[src/rtl/fifo_rd_skid_buf.sv]
// Two-entry, order-preserving output buffer for the FIFO read adapter.
// The head entry is always the oldest word and feeds the stream data directly.
module fifo_rd_skid_buf #(
   parameter int data_width = 32
) (
   input  logic                  clk,
   input  logic                  rst_n,
   input  logic                  i_push,
   input  logic [data_width-1:0] i_pushData,
   input  logic                  i_pop,
   output logic [1:0]            o_occ,
   output logic [data_width-1:0] o_headData
);

   logic [data_width-1:0] r_head;
   logic [data_width-1:0] r_tail;
   logic [1:0]            r_occ;
   logic                  w_popOk;
   logic                  w_pushOk;

   // A pop of an empty buffer or a push into a full one without a pop is ignored.
   assign w_popOk  = i_pop & (r_occ != 2'd0);
   assign w_pushOk = i_push & ((r_occ != 2'd2) | w_popOk);

   always_ff @(posedge clk or negedge rst_n) begin
      if (!rst_n) begin
         r_head <= '0;
         r_tail <= '0;
         r_occ  <= 2'd0;
      end else begin
         case ({w_pushOk, w_popOk})
            2'b10: begin
               if (r_occ == 2'd0) begin
                  r_head <= i_pushData;
               end else begin
                  r_tail <= i_pushData;
               end
               r_occ <= r_occ + 2'd1;
            end
            2'b01: begin
               r_head <= r_tail;
               r_occ  <= r_occ - 2'd1;
            end
            2'b11: begin
               // Simultaneous push and pop: occupancy holds and the head advances.
               if (r_occ == 2'd2) begin
                  r_head <= r_tail;
                  r_tail <= i_pushData;
               end else begin
                  r_head <= i_pushData;
               end
            end
            default: begin
            end
         endcase
      end
   end

   assign o_occ      = r_occ;
   assign o_headData = r_head;

endmodule

[src/rtl/fifo_rd_to_axis.sv]
// Drains a synchronous FIFO read port (FWFT or one-cycle latency) into an
// AXI-Stream master, framing packets of pkt_len beats with m_axis_last.
module fifo_rd_to_axis #(
   parameter int fifo_read_latency = 1,
   parameter int data_width        = 32,
   parameter int pkt_len           = 16,
   parameter int simulation_delay  = 1
) (
   input  logic                    clk,
   input  logic                    rst_n,
   output logic                    fifo_ren,
   input  logic [data_width-1:0]   fifo_dout,
   input  logic                    fifo_empty_n,
   output logic [data_width-1:0]   m_axis_data,
   output logic                    m_axis_valid,
   input  logic                    m_axis_ready,
   output logic                    m_axis_last,
   output logic [$clog2(pkt_len):0] beat_cnt
);

   function automatic int clogb2(input int value);
      int v;
      int bits;
      v    = value;
      bits = 0;
      while (v > 0) begin
         v    = v >> 1;
         bits = bits + 1;
      end
      return bits;
   endfunction

   localparam int                  CntWidth = clogb2(pkt_len - 1) + 1;
   localparam logic [CntWidth-1:0] LastBeat = CntWidth'(pkt_len - 1);

   logic [1:0]            w_occ;
   logic [data_width-1:0] w_head;
   logic                  w_valid;
   logic                  w_pop;
   logic                  w_push;
   logic                  w_inflight;
   logic [2:0]            w_credit;
   logic [CntWidth-1:0]   r_beatCnt;

   if (fifo_read_latency < 0 || fifo_read_latency > 1 || pkt_len < 1 || pkt_len > 256
       || simulation_delay < 0) begin : g_badParams
      $error("fifo_rd_to_axis: illegal parameter value");
   end

   assign w_valid = (w_occ != 2'd0);
   assign w_pop   = w_valid & m_axis_ready;

   // Occupancy after this cycle's pop, counting the pending read, must leave room.
   assign w_credit = {1'b0, w_occ} + {2'b00, w_inflight} - {2'b00, w_pop};
   assign fifo_ren = rst_n & fifo_empty_n & (w_credit < 3'd2);

   if (fifo_read_latency == 0) begin : g_fwft
      assign w_inflight = 1'b0;
      assign w_push     = fifo_ren;
   end else begin : g_std
      logic r_inflight;

      always_ff @(posedge clk or negedge rst_n) begin
         if (!rst_n) begin
            r_inflight <= 1'b0;
         end else begin
            r_inflight <= fifo_ren;
         end
      end

      assign w_inflight = r_inflight;
      assign w_push     = r_inflight;
   end

   fifo_rd_skid_buf #(
      .data_width (data_width)
   ) u_skidBuf (
      .clk        (clk),
      .rst_n      (rst_n),
      .i_push     (w_push),
      .i_pushData (fifo_dout),
      .i_pop      (w_pop),
      .o_occ      (w_occ),
      .o_headData (w_head)
   );

   // Beat index only moves on accepted beats, so a dry FIFO holds the framing.
   always_ff @(posedge clk or negedge rst_n) begin
      if (!rst_n) begin
         r_beatCnt <= '0;
      end else if (w_pop) begin
         if (r_beatCnt == LastBeat) begin
            r_beatCnt <= '0;
         end else begin
            r_beatCnt <= r_beatCnt + 1'b1;
         end
      end
   end

   assign m_axis_valid = w_valid;
   assign m_axis_data  = w_head;
   assign m_axis_last  = w_valid & (r_beatCnt == LastBeat);
   assign beat_cnt     = r_beatCnt;

endmodule

[config.mk]
export PLATFORM = ihp-sg13g2
export DESIGN_NAME = fifo_rd_to_axis
export DESIGN_NICKNAME = d
export VERILOG_FILES = /design/src/rtl/fifo_rd_skid_buf.sv /design/src/rtl/fifo_rd_to_axis.sv
export SDC_FILE = /design/constraint.sdc
export NUM_CORES = 1
export LEC_CHECK = 0
export BUFFER_PORTS_ARGS = -buffer_cell sg13g2_buf_4
export CAP_MARGIN = 20
export CORE_MARGIN = 24
export CORE_UTILIZATION = 40
export CTS_BUF_LIST = sg13g2_buf_8
export DETAILED_ROUTE_END_ITERATION = 12
export PLACE_DENSITY = 0.58
export SLEW_MARGIN = 20
export SYNTH_ARGS = -nofsm -noshare
export SYNTH_HDL_FRONTEND = slang
export SYNTH_SLANG_ARGS = --single-unit
[constraint.sdc]
create_clock -name clk -period 1.17 [get_ports clk]
set_clock_uncertainty 0.05 [all_clocks]
set_input_delay 0 -clock clk [delete_from_list [all_inputs] [get_ports clk]]
set_output_delay 0 -clock clk [all_outputs]
set_load 0.1 [all_outputs]
==> results.toml, run 1 <==
[cells_and_area]
num_antenna_cells = 0
multi_input_area_um2 = 3610
drive_gt1_share_pct = 21.4
fillCellCount = 1080
nets = 672
area_growth_syn_to_layout_pct = 29.6
stdcell_area_um2 = 10100
regArea_um2 = 3540

[timing]
drv_slew = 0
relSlewSlack_pct = 87.8
rsz0062_at_grt = "yes"
post-route-period-util_pct = 96.8
setup_violations = 0
worst_slew_pin_slew_ns = 0.307
hold_viol_final = 0
max_freq_mhz = 883
whs_ns = 0.0198
period_needed_ns = 1.13
drv_fanout = 1

[synthesis]
synth.top_cell.area_share_pct = 45.3
yosys_warnings = 1
synth.distinct_cells = 23
ys.flop_type = "dfrbpq_1"
synth_largest_area_cell = "dfrbpq_1"
synth_cells = 474
synth_common_cells = "dfrbpq_1 (72), and2_1 (66), a22oi_1 (65), nor2b_1 (65), o21ai_1 (37)"
synth.avg_cell_area_um2 = 16.4
netlist_area_um2 = 7780
syn-num-nets = 510
synth-seq-area-share_pct = 45.3
ys_ff_latch = 72
synth.area.top_cells = "dfrbpq_1 (45%), a22oi_1 (9.1%), and2_1 (7.7%)"
synthMostInstantiatedCell = "dfrbpq_1"

[critical_path]
cp_max_fo = 8
reg2reg_depth = 4
crit_required_ns = 1.22
reg2reg_slack_ns = 0.04
r2r_end = "u_skidBuf.o_headData[19]"
endpoint_kind = "flip-flop"
critPathArrivalTime_ns = 1.19
startpoint_type = "flip-flop"
critPathKind = "flip-flop to flip-flop"
reg2reg_from = "g_std.r_inflight"

[clock_network]
clk-insertion-delay-late_ns = 0.23
cts_tree = "built"
cts-root-buf = "buf_8"
htreeDepth = 4
cts.clk_slew.worst_paths_ns = 0.03
clk_path_buf_depth = 2
cts_sinks = 72
cts_inserted_buffers = 17

[job]
maxCapViolCount = 0

[placement]
place_area_um2 = 8980
gp_congestion = 0.506
port_buffers = 75
dp_hpwl_um = 13500

[outcome]
violations = "fanout limit"
outcome = "complete, but fails checks"

[hold_path]
hold_path_depth = 3
hold_end = "beat_cnt[0]"
worstHoldStart = "m_axis_ready"
hp-class = "input pin to flip-flop"

[drt]
drt_pass1_iterations = 4
viasPerCell = 6.23
routedWlPerCell_um = 28.0
drt_iter0_drc = 212
routed_wl_um = 18200
dr_total_vias = 4041
ant_nets = 0
drcViolationCount = 0

[global_route]
grt_pass1_vias = 4245
grt_overflow = 0
grt_pass1_wl_um = 29000
grt_max_degree = 17
antenna_found_initial = 0
track_usage_pct = 7.00

[die]
fp.dieW_um = 187
chipHeight_um = 187
design.portCount = 76
rows = 36
core_area_um2 = 18900
n_tap_cell = 0
start_util_pct = 41.1
die_area_um2 = 35200

[pwr]
powerDensity_nw_per_um2 = 1040
p_leak_uw = 0.629
ir_drop_mv = 14.2
[registers in the layout (all words and copies together) (netlist names)]
name                  cells
u_skidBuf.r_tail         32
u_skidBuf.o_headData     32
g_std.r_inflight          1
u_skidBuf.o_occ           2
beat_cnt                  5
[power by group]
part | switching, uW | internal, uW
Sequential | 518 | 4550
Combinational | 2240 | 1370
Clock | 747 | 1100
[per-stage QoR]
stage / power [uW] / setup TNS, ns / setup slack (ns) / util (%) / cells
global placement: 8560 / 0 / 0.0686 / 47.4 / 581
finish: 10500 / 0 / 0.0372 / 53.2 / 649
CTS: 10600 / 0 / 0.0255 / 53.1 / 648
global route: 11000 / -0.194 / -0.0310 / 53.2 / 649
floorplan: 7580 / 0 / 0.00190 / - / 474
detailed placement: 8640 / 0 / 0.0480 / 47.4 / 581
[metal layers]
| metal | GRT usage, % | vias up | share of wire, % | wire length (um) |
|---|---|---|---|---|
| Metal5 | 0 | - | 0 | 0 |
| Metal4 | 0 | 0 | 2.6 | 475 |
| Metal3 | 11.0 | 88 | 45 | 8230 |
| Metal2 | 17.8 | 1885 | 52 | 9490 |
| Metal1 | - | 2068 | - | - |
[area by class of cell]
class	count	area share, %
Clock inverter	15	0.810
Multi-Input combinational cell	349	35.8
Inverter	4	0.234
Sequential cell	72	35.1
Timing Repair Buffer	192	24.1
Clock buffer	17	3.98
[kinds of logic after synthesis]
kind of cell / share of synthesized area, %
simple gates: 24.4
compound gates: 13.6
flops: 45.3
buf+inv: 8.42
mux: 7.46
xor+xnor: 0.746
[worst max-delay path, stage by stage (launching register included)]
cell and delay (ns):
dfrbpq_1 0.22, nor2_1 0.27, buf_1 0.27, a22oi_1 0.13
nand4_1 0.06
[cells in the final DEF (no fill, tap or decap)]
| cell | instances |
|---|---|
| o21ai_1 | 37 |
| nor3_2 | 1 |
| buf_4 | 81 |
| a22oi_1 | 65 |
| nand4_1 | 34 |
| dfrbpq_1 | 67 |
| dfrbpq_2 | 5 |
| nor2_1 | 3 |
| and2_1 | 66 |
| buf_2 | 26 |
| buf_8 | 22 |
| a21oi_1 | 1 |
| mux2_1 | 32 |
| and3_1 | 1 |
| xnor2_1 | 3 |
| xor2_1 | 1 |
| or2_1 | 1 |
| nand2_1 | 34 |
| inv_1 | 18 |
| buf_1 | 45 |
| inv_2 | 1 |
| nor2b_1 | 65 |
| nand3_1 | 2 |
| dlygate4sd3_1 | 35 |
| a21oi_2 | 1 |
| nor2b_2 | 2 |
[how the worst max path moves through the flow]
stage | slack [ns] | start | cells after the start | to
global route | -0.03 | g_std.r_inflight | 4 | u_skidBuf.o_headData[21]
floorplan | 0.002 | u_skidBuf.o_occ[1] | 5 | g_std.r_inflight
detailed placement | 0.05 | g_std.r_inflight | 4 | u_skidBuf.o_headData[19]
finish | 0.04 | g_std.r_inflight | 4 | u_skidBuf.o_headData[19]
global placement | 0.07 | u_skidBuf.o_occ[0] | 4 | u_skidBuf.o_headData[16]
CTS | 0.03 | u_skidBuf.o_occ[0] | 6 | fifo_ren
[repair_timing]
item / 4_1_cts / 5_1_grt
endpoints found under the setup margin: 1 / 11
hold buffers: 35 / 0
endpoints found under the hold margin: 37 / 0
setup buffers: 0 / 1
gates resized for setup: 6 / 5
Note: power is estimated with default switching activity, not from simulation.
==> inputs of run 2 (changes only) <==
--- a/config.mk
+++ b/config.mk
@@ -14,3 +14,2 @@
 export PLACE_DENSITY = 0.58
-export SLEW_MARGIN = 20
 export SYNTH_ARGS = -nofsm -noshare
==> constraint.sdc (replaced) <==
create_clock -name clk -period 1.17 [get_ports clk]
set_clock_uncertainty 0.05 [all_clocks]
set_input_delay 0.234 -clock clk [delete_from_list [all_inputs] [get_ports clk]]
set_output_delay 0.234 -clock clk [all_outputs]
set_load 0.1 [all_outputs]
==> results.toml, run 2 (same netlist as run 1, synthesis figures left out) <==
[clock_network]
htreeDepth = 4
cts.clk_slew.worst_paths_ns = 0.03
cts_sinks = 72
clk_path_buf_depth = 2
cts_tree = "built"
ctsHoldBuffers = 0
clk-insertion-delay-late_ns = 0.23
cts-root-buf = "buf_8"
cts_inserted_buffers = 17

[job]
maxCapViolCount = 0

[global_route]
grt_pass1_wl_um = 27800
grt_max_degree = 17
grt_pass1_vias = 4122
grt_overflow = 0
antenna_found_initial = 0
track_usage_pct = 6.72

[placement]
dp_hpwl_um = 13700
gp_congestion = 0.480
port_buffers = 75
post-place-ws_ns = -0.0307

[timing]
rsz0062_at_grt = "yes"
setup_violations = 34
period_needed_ns = 1.23
setup_slack_ns = -0.0623
post-route-period-util_pct = 105
relSlewSlack_pct = 90.5
hold_viol_final = 0
drv_slew = 0
whs_ns = 0.149
drv_fanout = 1
worst_slew_pin_slew_ns = 0.238
max_freq_mhz = 811

[drt]
dr_total_vias = 3989
drt_pass1_iterations = 4
routed_wl_um = 17500
viasPerCell = 6.18
drcViolationCount = 0
drt_iter0_drc = 265
routedWlPerCell_um = 27.1
ant_nets = 0

[die]
n_tap_cell = 0
core_area_um2 = 18900
chipHeight_um = 187
die_area_um2 = 35200
rows = 36
fp.dieW_um = 187
start_util_pct = 41.1
design.portCount = 76

[outcome]
violations = "fanout limit, setup timing"
outcome = "complete, but fails checks"

[cells_and_area]
fillCellCount = 1072
area_growth_syn_to_layout_pct = 27.8
final_common_cell = "buf_4"
num_antenna_cells = 0
drive_gt1_share_pct = 23.6
layout_common_cells = "buf_4 (82), buf_1 (67)"
nets = 668

[hold_path]
hold_path_depth = 2
hp-class = "input pin to flip-flop"

[critical_path]
critPathArrivalTime_ns = 0.95
crit_required_ns = 0.89
startpoint_type = "flip-flop"
cp_max_fo = 4
critPathKind = "flip-flop to primary output"
reg2reg_depth = 8
endpoint_kind = "primary output"

[pwr]
total_power_uw = 10500
ir_drop_mv = 15.4
p_leak_uw = 0.639
powerDensity_nw_per_um2 = 1060
[run 2: cell count changes in the layout (fill, tap and decap cells not counted), sizes merged]
cell / delta
dlygate4sd3: -35
buf: +31
[run 2: repair_timing]
item | CTS | global route
gates resized for setup | 6 | 25
setup buffers | 5 | 16
pin swaps | 2 | 11
setup endpoints to repair | 4 | 53
[run 2: power breakdown]
part           internal [uW]  total [uW]  switching, uW
Clock                   1090        1820            728
Sequential              4550        5070            518
Combinational           1390        3630           2240
Total                   7040       10500           3490
[run 2: layer usage]
layer	part of all wire [%]	wire length, um	global-route usage (%)
Metal3	45	7810	10.9
Metal2	53	9280	16.6
Metal4	2.3	398	0.0373
Metal5	0	0	0
[run 2: path summary, 6_finish.rpt]
check	start	end	slack (ns)
setup / recovery	u_skidBuf.o_occ[0]	fifo_ren	-0.06
hold / removal	fifo_dout[0]	u_skidBuf.r_tail[0]	0.15
setup reg to reg	u_skidBuf.o_occ[0]	u_skidBuf.r_tail[21]	-0.06
hold reg to reg	beat_cnt[3]	beat_cnt[3]	0.23
max in group asynchronous	rst_n	u_skidBuf.o_headData[17]	0.47
min in group asynchronous	rst_n	u_skidBuf.o_headData[3]	0.16
[run 2: stage by stage]
| stage | instances | area [um2] | utilization, % | TNS, ns |
|---|---|---|---|---|
| 5_1_grt | 645 | 9950 | 52.5 | -3.94 |
| 3_3_place_gp | 593 | 9140 | 48.2 | -0.0641 |
| 4_1_cts | 630 | 9690 | 51.2 | -0.219 |
| 3_5_place_dp | 593 | 9140 | 48.2 | -0.346 |
| 6_report | 645 | 9950 | 52.5 | -1.12 |
| 2_1_floorplan | 474 | 7830 | - | -0.260 |
[run 2: area by class of cell]
class / instances / area, um2 / area share (%)
repair buffers: 188 / 2280 / 23.0
inverters: 4 / 23.6 / 0.237
clock buffers: 17 / 401 / 4.03
clock inverters: 15 / 81.6 / 0.821
multi-input cells: 349 / 3620 / 36.4
flip-flops and latches: 72 / 3540 / 35.6
[run 2: critical path, stage by stage, from the launching register on]
cell	delay [ns]
dfrbpq_2	0.20
buf_8	0.08
nor2b_2	0.03
o21ai_1	0.15
a21oi_2	0.13
buf_8	0.13
